$ cat src/rtl/ec1_pkg.sv
// Shared definitions for the EC1 instruction sequencer: FSM states,
// instruction word fields and reset constants.
package ec1_pkg;

    typedef enum logic [2:0] {
        ST_IDLE,
        ST_FETCH,
        ST_DECODE,
        ST_EXECUTE,
        ST_HALT
    } state_e;

    localparam logic [7:0] HALT_WORD = 8'hFF;
    localparam logic [3:0] RESET_PC  = 4'd0;

    localparam int OPC_MSB = 7;
    localparam int OPC_LSB = 5;
    localparam int OPR_W   = 5;

endpackage

$ cat src/rtl/ec1_pc_unit.sv
// Program counter (branch load / increment with natural wrap) and the
// saturating count of retired instructions.
module ec1_pc_unit #(
    parameter int                ADDR_W   = 4,
    parameter int                CNT_W    = 8,
    parameter logic [ADDR_W-1:0] RESET_PC = '0
) (
    input  logic              clk,
    input  logic              rst,
    input  logic              clear,
    input  logic              complete,
    input  logic              branch_en,
    input  logic [ADDR_W-1:0] branch_target,
    output logic [ADDR_W-1:0] pc,
    output logic [CNT_W-1:0]  retired
);

    logic [ADDR_W-1:0] pc_q, pc_d;
    logic [CNT_W-1:0]  retired_q, retired_d;

    // NOTE: every variable gets a default at the top of always_comb so no
    // path leaves it unassigned and no latch is inferred.
    always_comb begin
        pc_d      = pc_q;
        retired_d = retired_q;
        if (clear) begin
            pc_d      = RESET_PC;
            retired_d = '0;
        end else if (complete) begin
            pc_d = branch_en ? branch_target : pc_q + ADDR_W'(1);
            if (retired_q != '1) begin
                retired_d = retired_q + CNT_W'(1);
            end
        end
    end

    // NOTE: state is updated with non-blocking assignments so every flop
    // samples the pre-edge values regardless of statement order.
    always_ff @(posedge clk or posedge rst) begin
        if (rst) begin
            pc_q      <= RESET_PC;
            retired_q <= '0;
        end else begin
            pc_q      <= pc_d;
            retired_q <= retired_d;
        end
    end

    assign pc      = pc_q;
    assign retired = retired_q;

endmodule

$ cat src/rtl/instr_sequencer.sv
// Fetch/decode/execute controller for the EC1 instruction ROM: owns the FSM,
// the instruction register and the valid/ready hand-off to the datapath.
module instr_sequencer #(
    parameter int                ADDR_W    = 4,
    parameter int                DATA_W    = 8,
    parameter logic [ADDR_W-1:0] RESET_PC  = ec1_pkg::RESET_PC,
    parameter logic [DATA_W-1:0] HALT_WORD = ec1_pkg::HALT_WORD,
    parameter int                CNT_W     = 8
) (
    input  logic              clk,
    input  logic              rst,
    input  logic              run,
    input  logic              step,
    input  logic              restart,
    output logic [ADDR_W-1:0] rom_addr,
    input  logic [DATA_W-1:0] rom_data,
    output logic [DATA_W-1:0] ir,
    output logic [2:0]        opcode,
    output logic [4:0]        operand,
    output logic              exec_valid,
    input  logic              exec_ready,
    input  logic              branch_en,
    input  logic [ADDR_W-1:0] branch_target,
    output logic [ADDR_W-1:0] pc,
    output logic              busy,
    output logic              halted,
    output logic [CNT_W-1:0]  retired
);

    import ec1_pkg::*;

    state_e            state_q, state_d;
    logic [DATA_W-1:0] ir_q, ir_d;
    logic              single_q, single_d;
    logic              exec_valid_q, exec_valid_d;
    logic              busy_q, busy_d;
    logic              halted_q, halted_d;
    logic              complete;

    always_comb begin
        state_d  = state_q;
        ir_d     = ir_q;
        single_d = single_q;
        complete = 1'b0;
        // restart outranks everything, including a coincident completion
        if (restart) begin
            state_d  = ST_IDLE;
            ir_d     = '0;
            single_d = 1'b0;
        end else begin
            unique case (state_q)
                ST_IDLE: begin
                    if (run || step) begin
                        state_d  = ST_FETCH;
                        single_d = step && !run;
                    end
                end
                ST_FETCH: begin
                    ir_d    = rom_data;
                    state_d = ST_DECODE;
                end
                ST_DECODE: begin
                    state_d = (ir_q == HALT_WORD) ? ST_HALT : ST_EXECUTE;
                end
                ST_EXECUTE: begin
                    if (exec_ready) begin
                        complete = 1'b1;
                        state_d  = (run && !single_q) ? ST_FETCH : ST_IDLE;
                    end
                end
                ST_HALT: begin
                    state_d = ST_HALT;
                end
                default: begin
                    state_d = ST_IDLE;
                end
            endcase
        end

        // status outputs are registered from the next state
        exec_valid_d = (state_d == ST_EXECUTE);
        halted_d     = (state_d == ST_HALT);
        busy_d       = (state_d != ST_IDLE) && (state_d != ST_HALT);
    end

    always_ff @(posedge clk or posedge rst) begin
        if (rst) begin
            state_q      <= ST_IDLE;
            ir_q         <= '0;
            single_q     <= 1'b0;
            exec_valid_q <= 1'b0;
            busy_q       <= 1'b0;
            halted_q     <= 1'b0;
        end else begin
            state_q      <= state_d;
            ir_q         <= ir_d;
            single_q     <= single_d;
            exec_valid_q <= exec_valid_d;
            busy_q       <= busy_d;
            halted_q     <= halted_d;
        end
    end

    ec1_pc_unit #(
        .ADDR_W   (ADDR_W),
        .CNT_W    (CNT_W),
        .RESET_PC (RESET_PC)
    ) u_pc_unit (
        .clk           (clk),
        .rst           (rst),
        .clear         (restart),
        .complete      (complete),
        .branch_en     (branch_en),
        .branch_target (branch_target),
        .pc            (pc),
        .retired       (retired)
    );

    assign rom_addr   = pc;
    assign ir         = ir_q;
    assign opcode     = ir_q[OPC_MSB:OPC_LSB];
    assign operand    = ir_q[OPR_W-1:0];
    assign exec_valid = exec_valid_q;
    assign busy       = busy_q;
    assign halted     = halted_q;

endmodule

$ cat config.mk
export PLATFORM = asap7
export DESIGN_NAME = instr_sequencer
export DESIGN_NICKNAME = d
export VERILOG_FILES = /design/src/rtl/ec1_pkg.sv /design/src/rtl/ec1_pc_unit.sv /design/src/rtl/instr_sequencer.sv
export SDC_FILE = /design/constraint.sdc
export NUM_CORES = 1
export LEC_CHECK = 0
export BUFFER_PORTS_ARGS = -buffer_cell BUFx2_ASAP7_75t_R
export CAP_MARGIN = 0
export CORE_MARGIN = 1
export CORE_UTILIZATION = 51
export CORNER = BC
export DETAILED_ROUTE_END_ITERATION = 6
export PLACE_DENSITY = 0.89
export SLEW_MARGIN = 20
export SYNTH_ARGS = -nofsm -noshare
export SYNTH_HDL_FRONTEND = slang
export SYNTH_HIERARCHICAL = 1
export SYNTH_MINIMUM_KEEP_SIZE = 0
export SYNTH_SLANG_ARGS = --single-unit
export TNS_END_PERCENT = 5
$ cat constraint.sdc
# times in ps, capacitances in fF
create_clock -name clk -period 270 [get_ports clk]
set_input_delay 27 -clock clk [delete_from_list [all_inputs] [get_ports clk]]
set_output_delay 27 -clock clk [all_outputs]
set_load 10 [all_outputs]
Word level (Yosys, flattened, before mapping)
Cells that the tools add are included.
{ "totals": {"regBits": 27, "out_inout_bits": 35, "word_cells": 54, "inputBits": 19} }
{ "op_classes": {"n_addsub": 2, "mux": 20, "n_eq_ne": 9, "reduce_logical": 15} }
{ "ops": {"columns": ["cell", "n"], "rows": [
  ["2-to-1 mux 8 bit", 5],
  ["one-hot mux 3 bit (5 select lines)", 1],
  ["2-to-1 mux 3 bit", 4],
  ["2-to-1 mux 4 bit", 3],
  ["nonzero test 2 bit", 5],
  ["equality test 3 x 2 -> 1 bit, second input constant", 3],
  ["adder 8 x 1 -> 8 bit, second input constant", 1],
  ["equality test 8 bit, second input constant", 1],
  ["inequality test 8 bit, second input constant", 1],
  ["2-to-1 mux 1 bit", 7],
  ["equality test 3 bit, second input constant", 2],
  ["adder 4 x 1 -> 4 bit, second input constant", 1],
  ["AND reduction 2 bit", 2],
  ["equality test 3 x 1 -> 1 bit, second input constant", 1],
  ["logical AND 1 bit", 3],
  ["logical NOT 3 bit", 1],
  ["inequality test 3 bit, second input constant", 1],
  ["nonzero test 3 bit", 1],
  ["logical NOT 1 bit", 2],
  ["logical OR 1 bit", 1]
]} }

Depth between registers and ports, before layout
Gate-level depths: netlist of run 1.
{ "depth": {"depth_word": 8, "depth_mapped": 7, "depth_no_buf": 7} }

Modules after synthesis
Netlist of run 1, hierarchy kept.
{ "modules_own_cells": {"columns": ["module", "n_inst", "cells_each", "area_per_inst_um2", "seq_area_each_um2"], "rows": [
  ["instr_sequencer", 1, 75, 10.512, 5.307],
  ["ec1_pc_unit", 1, 80, 10.483, 4.549]
]} }

Worst setup path before layout of run 1
No wires, ideal clock.
{ "synth_path": {"path_kind": "register to register", "from": "reg state_q[1]", "to": "reg u_pc_unit.retired_q[6] (netlist: u_pc_unit/retired[6])", "synth_period_minus_slack_ps": 216.3, "required_ps": 255.2, "path_stages_with_launch": 8, "slack_ps": 53.7, "setup_time_ps": 14.8, "n_path_buf": 0, "t_arrival_ps": 201.4, "path_cell_list": "DFFASRHQNx1 > INVx1 > AND3x1 > AND3x1 > INVx1 > OR5x1 > NAND2x1 > AND3x2"} }
{ "synth_via": {"elab_chain_cells": 5} }
{ "synth_lines": {"columns": ["element", "line_no", "text"], "rows": [
  ["start, declared", "instr_sequencer.sv:32", "state_e state_q, state_d;"],
  ["start signal, assigned", "instr_sequencer.sv:95", "state_q <= state_d;"],
  ["equality test 3 x 2 -> 1 bit", "instr_sequencer.sv:51", "unique case (state_q)"],
  ["2-to-1 mux 1 bit", "instr_sequencer.sv:51", null],
  ["2-to-1 mux 1 bit", "instr_sequencer.sv:46", "if (restart) begin"],
  ["via complete", "instr_sequencer.sv:38", "logic complete;"],
  ["nonzero test 2 bit (no source line)", null, null],
  ["AND reduction 2 bit (no source line)", null, null],
  ["end signal, assigned", "ec1_pc_unit.sv:45", "retired_q <= retired_d;"],
  ["end, declared", "ec1_pc_unit.sv:19", "logic [CNT_W-1:0] retired_q, retired_d;"]
]} }
The timed path passes the listed nets, and every way through them passes these cells.
A chain may end at the register's enable or synchronous reset.

Worst setup path in the final report of run 1
Ends and elaborated chain as after synthesis.

==> impl_metrics.tcl, run 1 <==
set metrics [dict create \
    final_nets 253 \
    slew_violations 0 \
    vias_per_cell 5.99 \
    critPathBufInv 2 \
    clkSlewWorstSetupHoldPaths_ps 31 \
    cp.depth 7 \
    power_w 0.000262 \
    post_cts_resized 0 \
    area_delta_synth_final_pct 29.9 \
    antenna_cells 0 \
    seqCellArea_um2 9.86 \
    cts_tree "built" \
    start_util_pct 53.1 \
    die_x_um 8.42 \
    cp_data_required_time_ps 295 \
    worst_ir_drop_vdd_mv 4.28 \
    cap_violations 0 \
    grt-ovfl-total 0 \
    grt_pass1_wl_um 644 \
    crit_family "simple AND/OR/NAND/NOR gates" \
    max_freq_mhz 4340 \
    yosys.cell_count.top_type "INVx1" \
    ys_ff_latch 26 \
    port-buffer-count 53 \
    drt_iter0_drc 42 \
    synthFlopType "DFFASRHQNx1" \
    remaining_drc_errors 0 \
    drt_wl_total_um 405 \
    fill_cells 202 \
    holdCritPathClass "primary input to async pin" \
    hold_viol 0 \
    synth_top_area_share_pct 46.9 \
    die_h_um 8.42 \
    regToRegSetupSlack_ps 40 \
    critPathSlowestCell "DFFASRHQNx1" \
    r2r_end "u_pc_unit/retired[6]$_DFFE_PP0P_" \
    cts_sinks 26 \
    worst_pin_slew_ps 84.4 \
    rsz0062_at_grt "no" \
    dieArea_um2 70.8 \
    yosysTopAreaCell "DFFASRHQNx1" \
    multiInputGateArea_um2 8.60 \
    cp-end-kind "flop" \
    final_antenna_net_count 0 \
    wl_per_cell_um 1.46 \
    synth_cell_types 28 \
    numCtsBuffers 3 \
    ys_seq_area_share_pct 46.9 \
    h-tree-depth 1 \
    outcome "finished, final reports clean" \
    cp_slowest_stage_delay_ps 60 \
    row_count 23 \
    p_leak_nw 12.7 \
    crit_chain "INVx1 -> AND3x1 -> AND3x1 -> INVx1 -> OR5x1 -> NAND2x1 -> AND3x2" \
    io-pin-count 54 \
    yosys-top-cells-count "33 x INVx1, 26 x DFFASRHQNx1, 13 x BUFx2, 13 x OA21x2, 9 x AO21x1" \
    clockRootBuffer "BUFx2" \
    place_congestion 0.498 \
    hpwl_um 328 \
    route.vias.total 1665 \
    fin_setup_tns_ps 0 \
    cp_max_fo 7 \
    async_reset_ff_share_pct 100 \
    coreArea_um2 39.6 \
    skew_ps 2.35 \
    synth_area_leaders "DFFASRHQNx1 47%, INVx1 6.9%, OA21x2 6.3%" \
    worstRegToRegCells 7 \
    synthCells 155 \
    timing.hold.ws_ps 2.88 \
    period_minus_slack_ps 230 \
    clk_latency_ps 36 \
    p_per_area_nw_per_um2 9620 \
    timing.rr.start "state_q[1]$_DFF_PP0_" \
    syn_avg_cell_area_um2 0.135 \
    clock_path_buffers 2 \
    crit_type "flop to flop" \
    grt_max_degree 15 \
    syn_area_um2 21.0 \
    grt_pass1_vias 1506 \
    slew_headroom_pct 73.6 \
    grt_usage_pct 7.12 \
    cp.arrival_ps 255 \
    post-route-period-util_pct 85.3 \
    drive_gt1_share_pct 41.8 \
    setup_violations 0 \
    first_pass_iters 3 \
    yosys_warnings 33 \
    worstSetupStartpointType "flop" \
]
==> sequential cells by signal (all words and copies together), names as in the netlist <==
name / flops
busy: 1
u_pc_unit/retired: 8
ir: 8
state_q: 2
halted: 1
exec_valid: 1
u_pc_unit/pc: 4
single_q: 1
==> power breakdown <==
group          total (W)  switching (W)  leakage, nW  internal (W)
sequential      0.000105     0.00000640         2.66     0.0000985
clock          0.0000562      0.0000409        0.130     0.0000153
combinational   0.000101      0.0000687         9.93     0.0000325
==> worst max path at each step <==
stage                                    start                               end  slack [ps]
after floorplan           state_q[1]$_DFF_PP0_  u_pc_unit/retired[6]$_DFFE_PP0P_          54
after global placement    state_q[1]$_DFF_PP0_  u_pc_unit/retired[6]$_DFFE_PP0P_          50
after detailed placement  state_q[1]$_DFF_PP0_  u_pc_unit/retired[6]$_DFFE_PP0P_          46
after CTS                 state_q[1]$_DFF_PP0_  u_pc_unit/retired[6]$_DFFE_PP0P_          41
after global routing      state_q[1]$_DFF_PP0_  u_pc_unit/retired[6]$_DFFE_PP0P_          33
final                     state_q[1]$_DFF_PP0_  u_pc_unit/retired[6]$_DFFE_PP0P_          40
==> cells in the final DEF, fill, tap and decap left out, drive strengths merged <==
cell / instances
BUF: 66
INV: 34
DFFASRHQN: 26
TIEHI: 26
OA21: 13
AO21: 9
AO22: 8
AND3: 7
OR3: 7
AND2: 6
OA211: 4
NOR2: 4
AND4: 4
NAND2: 3
OR5: 3
AO221: 2
OR4: 2
NOR3: 2
XNOR2: 2
OA31: 1
AOI21: 1
OAI21: 1
AOI211: 1
==> cell families (layout without fill, tap and decap cells) <==
family / count (synthesis) / count (layout) / share of synthesized area, %
XOR/XNOR: 2 / 2 / 1.53
AO/OA/AOI/OAI: 40 / 40 / 21.7
AND/OR/NAND/NOR: 38 / 38 / 17.8
flip-flops: 26 / 26 / 46.9
buffers and inverters: 47 / 100 / 11.7
other: 2 / 26 / 0.417
==> final cells by class <==
cell class	count	share of cell area, %
flip-flops and latches	26	36.1
multi-input cells	80	31.6
repair buffers	63	16.9
inverters	34	5.51
well taps	46	4.92
tie cells	26	4.17
clock buffers	3	0.802
==> timing repair <==
action,4_1_cts,5_1_grt
setup buffers,0,0
hold buffers,1,8
endpoints found under the hold margin,1,8
==> through the flow <==
stage          util, %  area [um^2]  worst slack (ps)  instances
4_1_cts           67.4         26.7              41.1        270
6_report          68.9         27.3              39.8        278
3_5_place_dp      66.7         26.4              45.7        266
5_1_grt           68.9         27.3              33.1        278
3_3_place_gp      66.7         26.4              49.8        266
2_1_floorplan        -         22.0              53.7        179
==> metal layers <==
| layer | routed length, um | global-route usage (%) | up-vias | part of all wire [%] |
|---|---|---|---|---|
| M5 | 32 | 4.10 | 0 | 7.9 |
| M6 | 0 | 0 | 0 | 0 |
| M7 | 0 | 0 | - | 0 |
| M2 | 140 | 14.9 | 859 | 35 |
| M1 | - | - | 639 | - |
| M3 | 192 | 13.9 | 129 | 47 |
| M4 | 39 | 2.28 | 38 | 9.6 |
No activity file was read; power rests on OpenSTA's default activity.
==> run 2, diff against run 1 <==
- CORE_ASPECT_RATIO: not set -> 0.5
==> run 2 against run 1 <==
  * Clock skew up 0.80 ps
  * Highest routed layer unchanged
  * Total power up 7.7%
  * Register-to-register slack worse by 3 ps
  * Critical path type unchanged
  * Largest cell class unchanged
  * Worst setup slack worse by 3.0 ps
==> impl_metrics.tcl, run 2 (synthesis gave the netlist of run 1 again) <==
set metrics [dict create \
    cp_slowest_stage_delay_ps 60 \
    slew_headroom_pct 72.4 \
    cp.arrival_ps 258 \
    remaining_drc_errors 0 \
    worst_pin_slew_ps 88.4 \
    critPathSlowestCell "DFFASRHQNx1" \
    final_nets 254 \
    cp_max_fo 7 \
    drt_wl_total_um 426 \
    cts_sinks 26 \
    clockRootBuffer "BUFx2" \
    clock_path_buffers 2 \
    h-tree-depth 1 \
    vias_per_cell 6.39 \
    numCtsBuffers 3 \
    setup_violations 0 \
    min-delay-start "restart" \
    hpwl_um 335 \
    drt_iter0_drc 29 \
    die_x_um 11.1 \
    critPathBufInv 2 \
    grt_pass1_wl_um 672 \
    post-route-period-util_pct 86.4 \
    worstRegToRegCells 7 \
    first_pass_iters 2 \
    dieArea_um2 72.4 \
    max_freq_mhz 4290 \
    port-buffer-count 53 \
    route.vias.total 1701 \
    start_util_pct 53.9 \
    fin_area_um2 27.1 \
    pre_cts_slack_ps 45.0 \
    crit_type "flop to flop" \
    final_antenna_net_count 0 \
    area_delta_synth_final_pct 29.1 \
    grt_usage_pct 7.22 \
    whs_path_depth 3 \
    worst_ir_drop_vdd_mv 2.98 \
    crit_family "simple AND/OR/NAND/NOR gates" \
    cp_data_required_time_ps 295 \
    antenna_cells 0 \
    grt_max_degree 15 \
    skew_ps 3.15 \
    r2r_end "u_pc_unit/retired[6]$_DFFE_PP0P_" \
    hold_viol 0 \
    fin_setup_tns_ps 0 \
    cap_violations 0 \
    cp-end-kind "flop" \
    p_leak_nw 12.9 \
    die_h_um 6.54 \
    timing.rr.start "state_q[1]$_DFF_PP0_" \
    holdCritPathClass "primary input to flop" \
    cts_tree "built" \
    row_count 16 \
    place_area_um2 26.0 \
    p_per_area_nw_per_um2 10400 \
    wl_per_cell_um 1.60 \
    place_congestion 0.556 \
    grt-ovfl-total 0 \
    crit_chain "INVx1 -> AND3x1 -> AND3x1 -> INVx1 -> OR5x1 -> NAND2x1 -> AND3x2" \
    period_minus_slack_ps 233 \
    power_w 0.000283 \
    outcome "finished, final reports clean" \
    io-pin-count 54 \
    most-common-layout-cells "66 x BUFx2, 33 x INVx1, 26 x DFFASRHQNx1, 26 x TIEHIx1, 13 x OA21x2" \
    clk_latency_ps 37 \
    clkSlewWorstSetupHoldPaths_ps 32 \
    slew_violations 0 \
    rsz0062_at_grt "no" \
    worstSetupStartpointType "flop" \
    fin_ws_ps 36.8 \
    regToRegSetupSlack_ps 37 \
    grt_pass1_vias 1622 \
    layout_commonest_cell "BUFx2" \
    coreArea_um2 39.0 \
    whs_endpoint "u_pc_unit/pc[2]$_DFFE_PP0P_" \
    drive_gt1_share_pct 42.3 \
]
==> run 2: cell count changes in the layout (fill, tap and decap cells not counted) <==
cell / before / now
BUFx2: 65 / 66
BUFx8: 0 / 1
==> run 2: power by group <==
group,internal (W),switching [W]
clock network,0.0000320,0.0000432
registers,0.0000985,0.00000640
logic,0.0000327,0.0000697
total,0.000163,0.000119
==> run 2: worst max-delay path by stage <==
stage                                            end  cells past startpoint                  from
floorplan           u_pc_unit/retired[6]$_DFFE_PP0P_                      7  state_q[1]$_DFF_PP0_
global placement    u_pc_unit/retired[6]$_DFFE_PP0P_                      7  state_q[1]$_DFF_PP0_
detailed placement  u_pc_unit/retired[6]$_DFFE_PP0P_                      7  state_q[1]$_DFF_PP0_
CTS                 u_pc_unit/retired[6]$_DFFE_PP0P_                      7  state_q[1]$_DFF_PP0_
global route        u_pc_unit/retired[6]$_DFFE_PP0P_                      7  state_q[1]$_DFF_PP0_
finish              u_pc_unit/retired[6]$_DFFE_PP0P_                      7  state_q[1]$_DFF_PP0_
==> run 2: worst reg2reg max path: cells and delay by family, from the launching register on <==
| family | cells | stage delay [ps] |
|---|---|---|
| buf+inv | 2 | 37 |
| flops | 1 | 60 |
| simple gates | 5 | 124 |
==> run 2: through the flow <==
step / instances / hold WS (ps) / util (%)
finish: 266 / 10.5 / 69.6
global route: 266 / 7.69 / 69.6
CTS: 265 / 0.601 / 69.4
detailed placement: 252 / 42.5 / 66.7
global placement: 252 / 42.1 / 66.7
floorplan: 179 / 21.0 / -
==> run 2: per-layer routing <==
metal / track usage, % / routed length (um)
M7: 0 / 0
M6: 0 / 0
M5: 2.81 / 26
M4: 2.90 / 47
M3: 16.1 / 215
M2: 13.4 / 136
==> run 2: timing repair <==
| item | in CTS | in global routing |
|---|---|---|
| gates resized for setup | 0 | 0 |
| setup buffers | 0 | 0 |
| hold endpoints to repair | 10 | 3 |
| hold buffers | 9 | 1 |
| endpoints found under the setup margin | 0 | 0 |
==> run 2: layout make-up <==
type | instances | area [um^2]
Sequential cell | 26 | 9.86
Tie cell | 26 | 1.14
Inverter | 34 | 1.50
Fill cell | 218 | 11.9
Tap cell | 32 | 0.933
Clock buffer | 4 | 0.394
Timing Repair Buffer | 64 | 4.68
Multi-Input combinational cell | 80 | 8.60
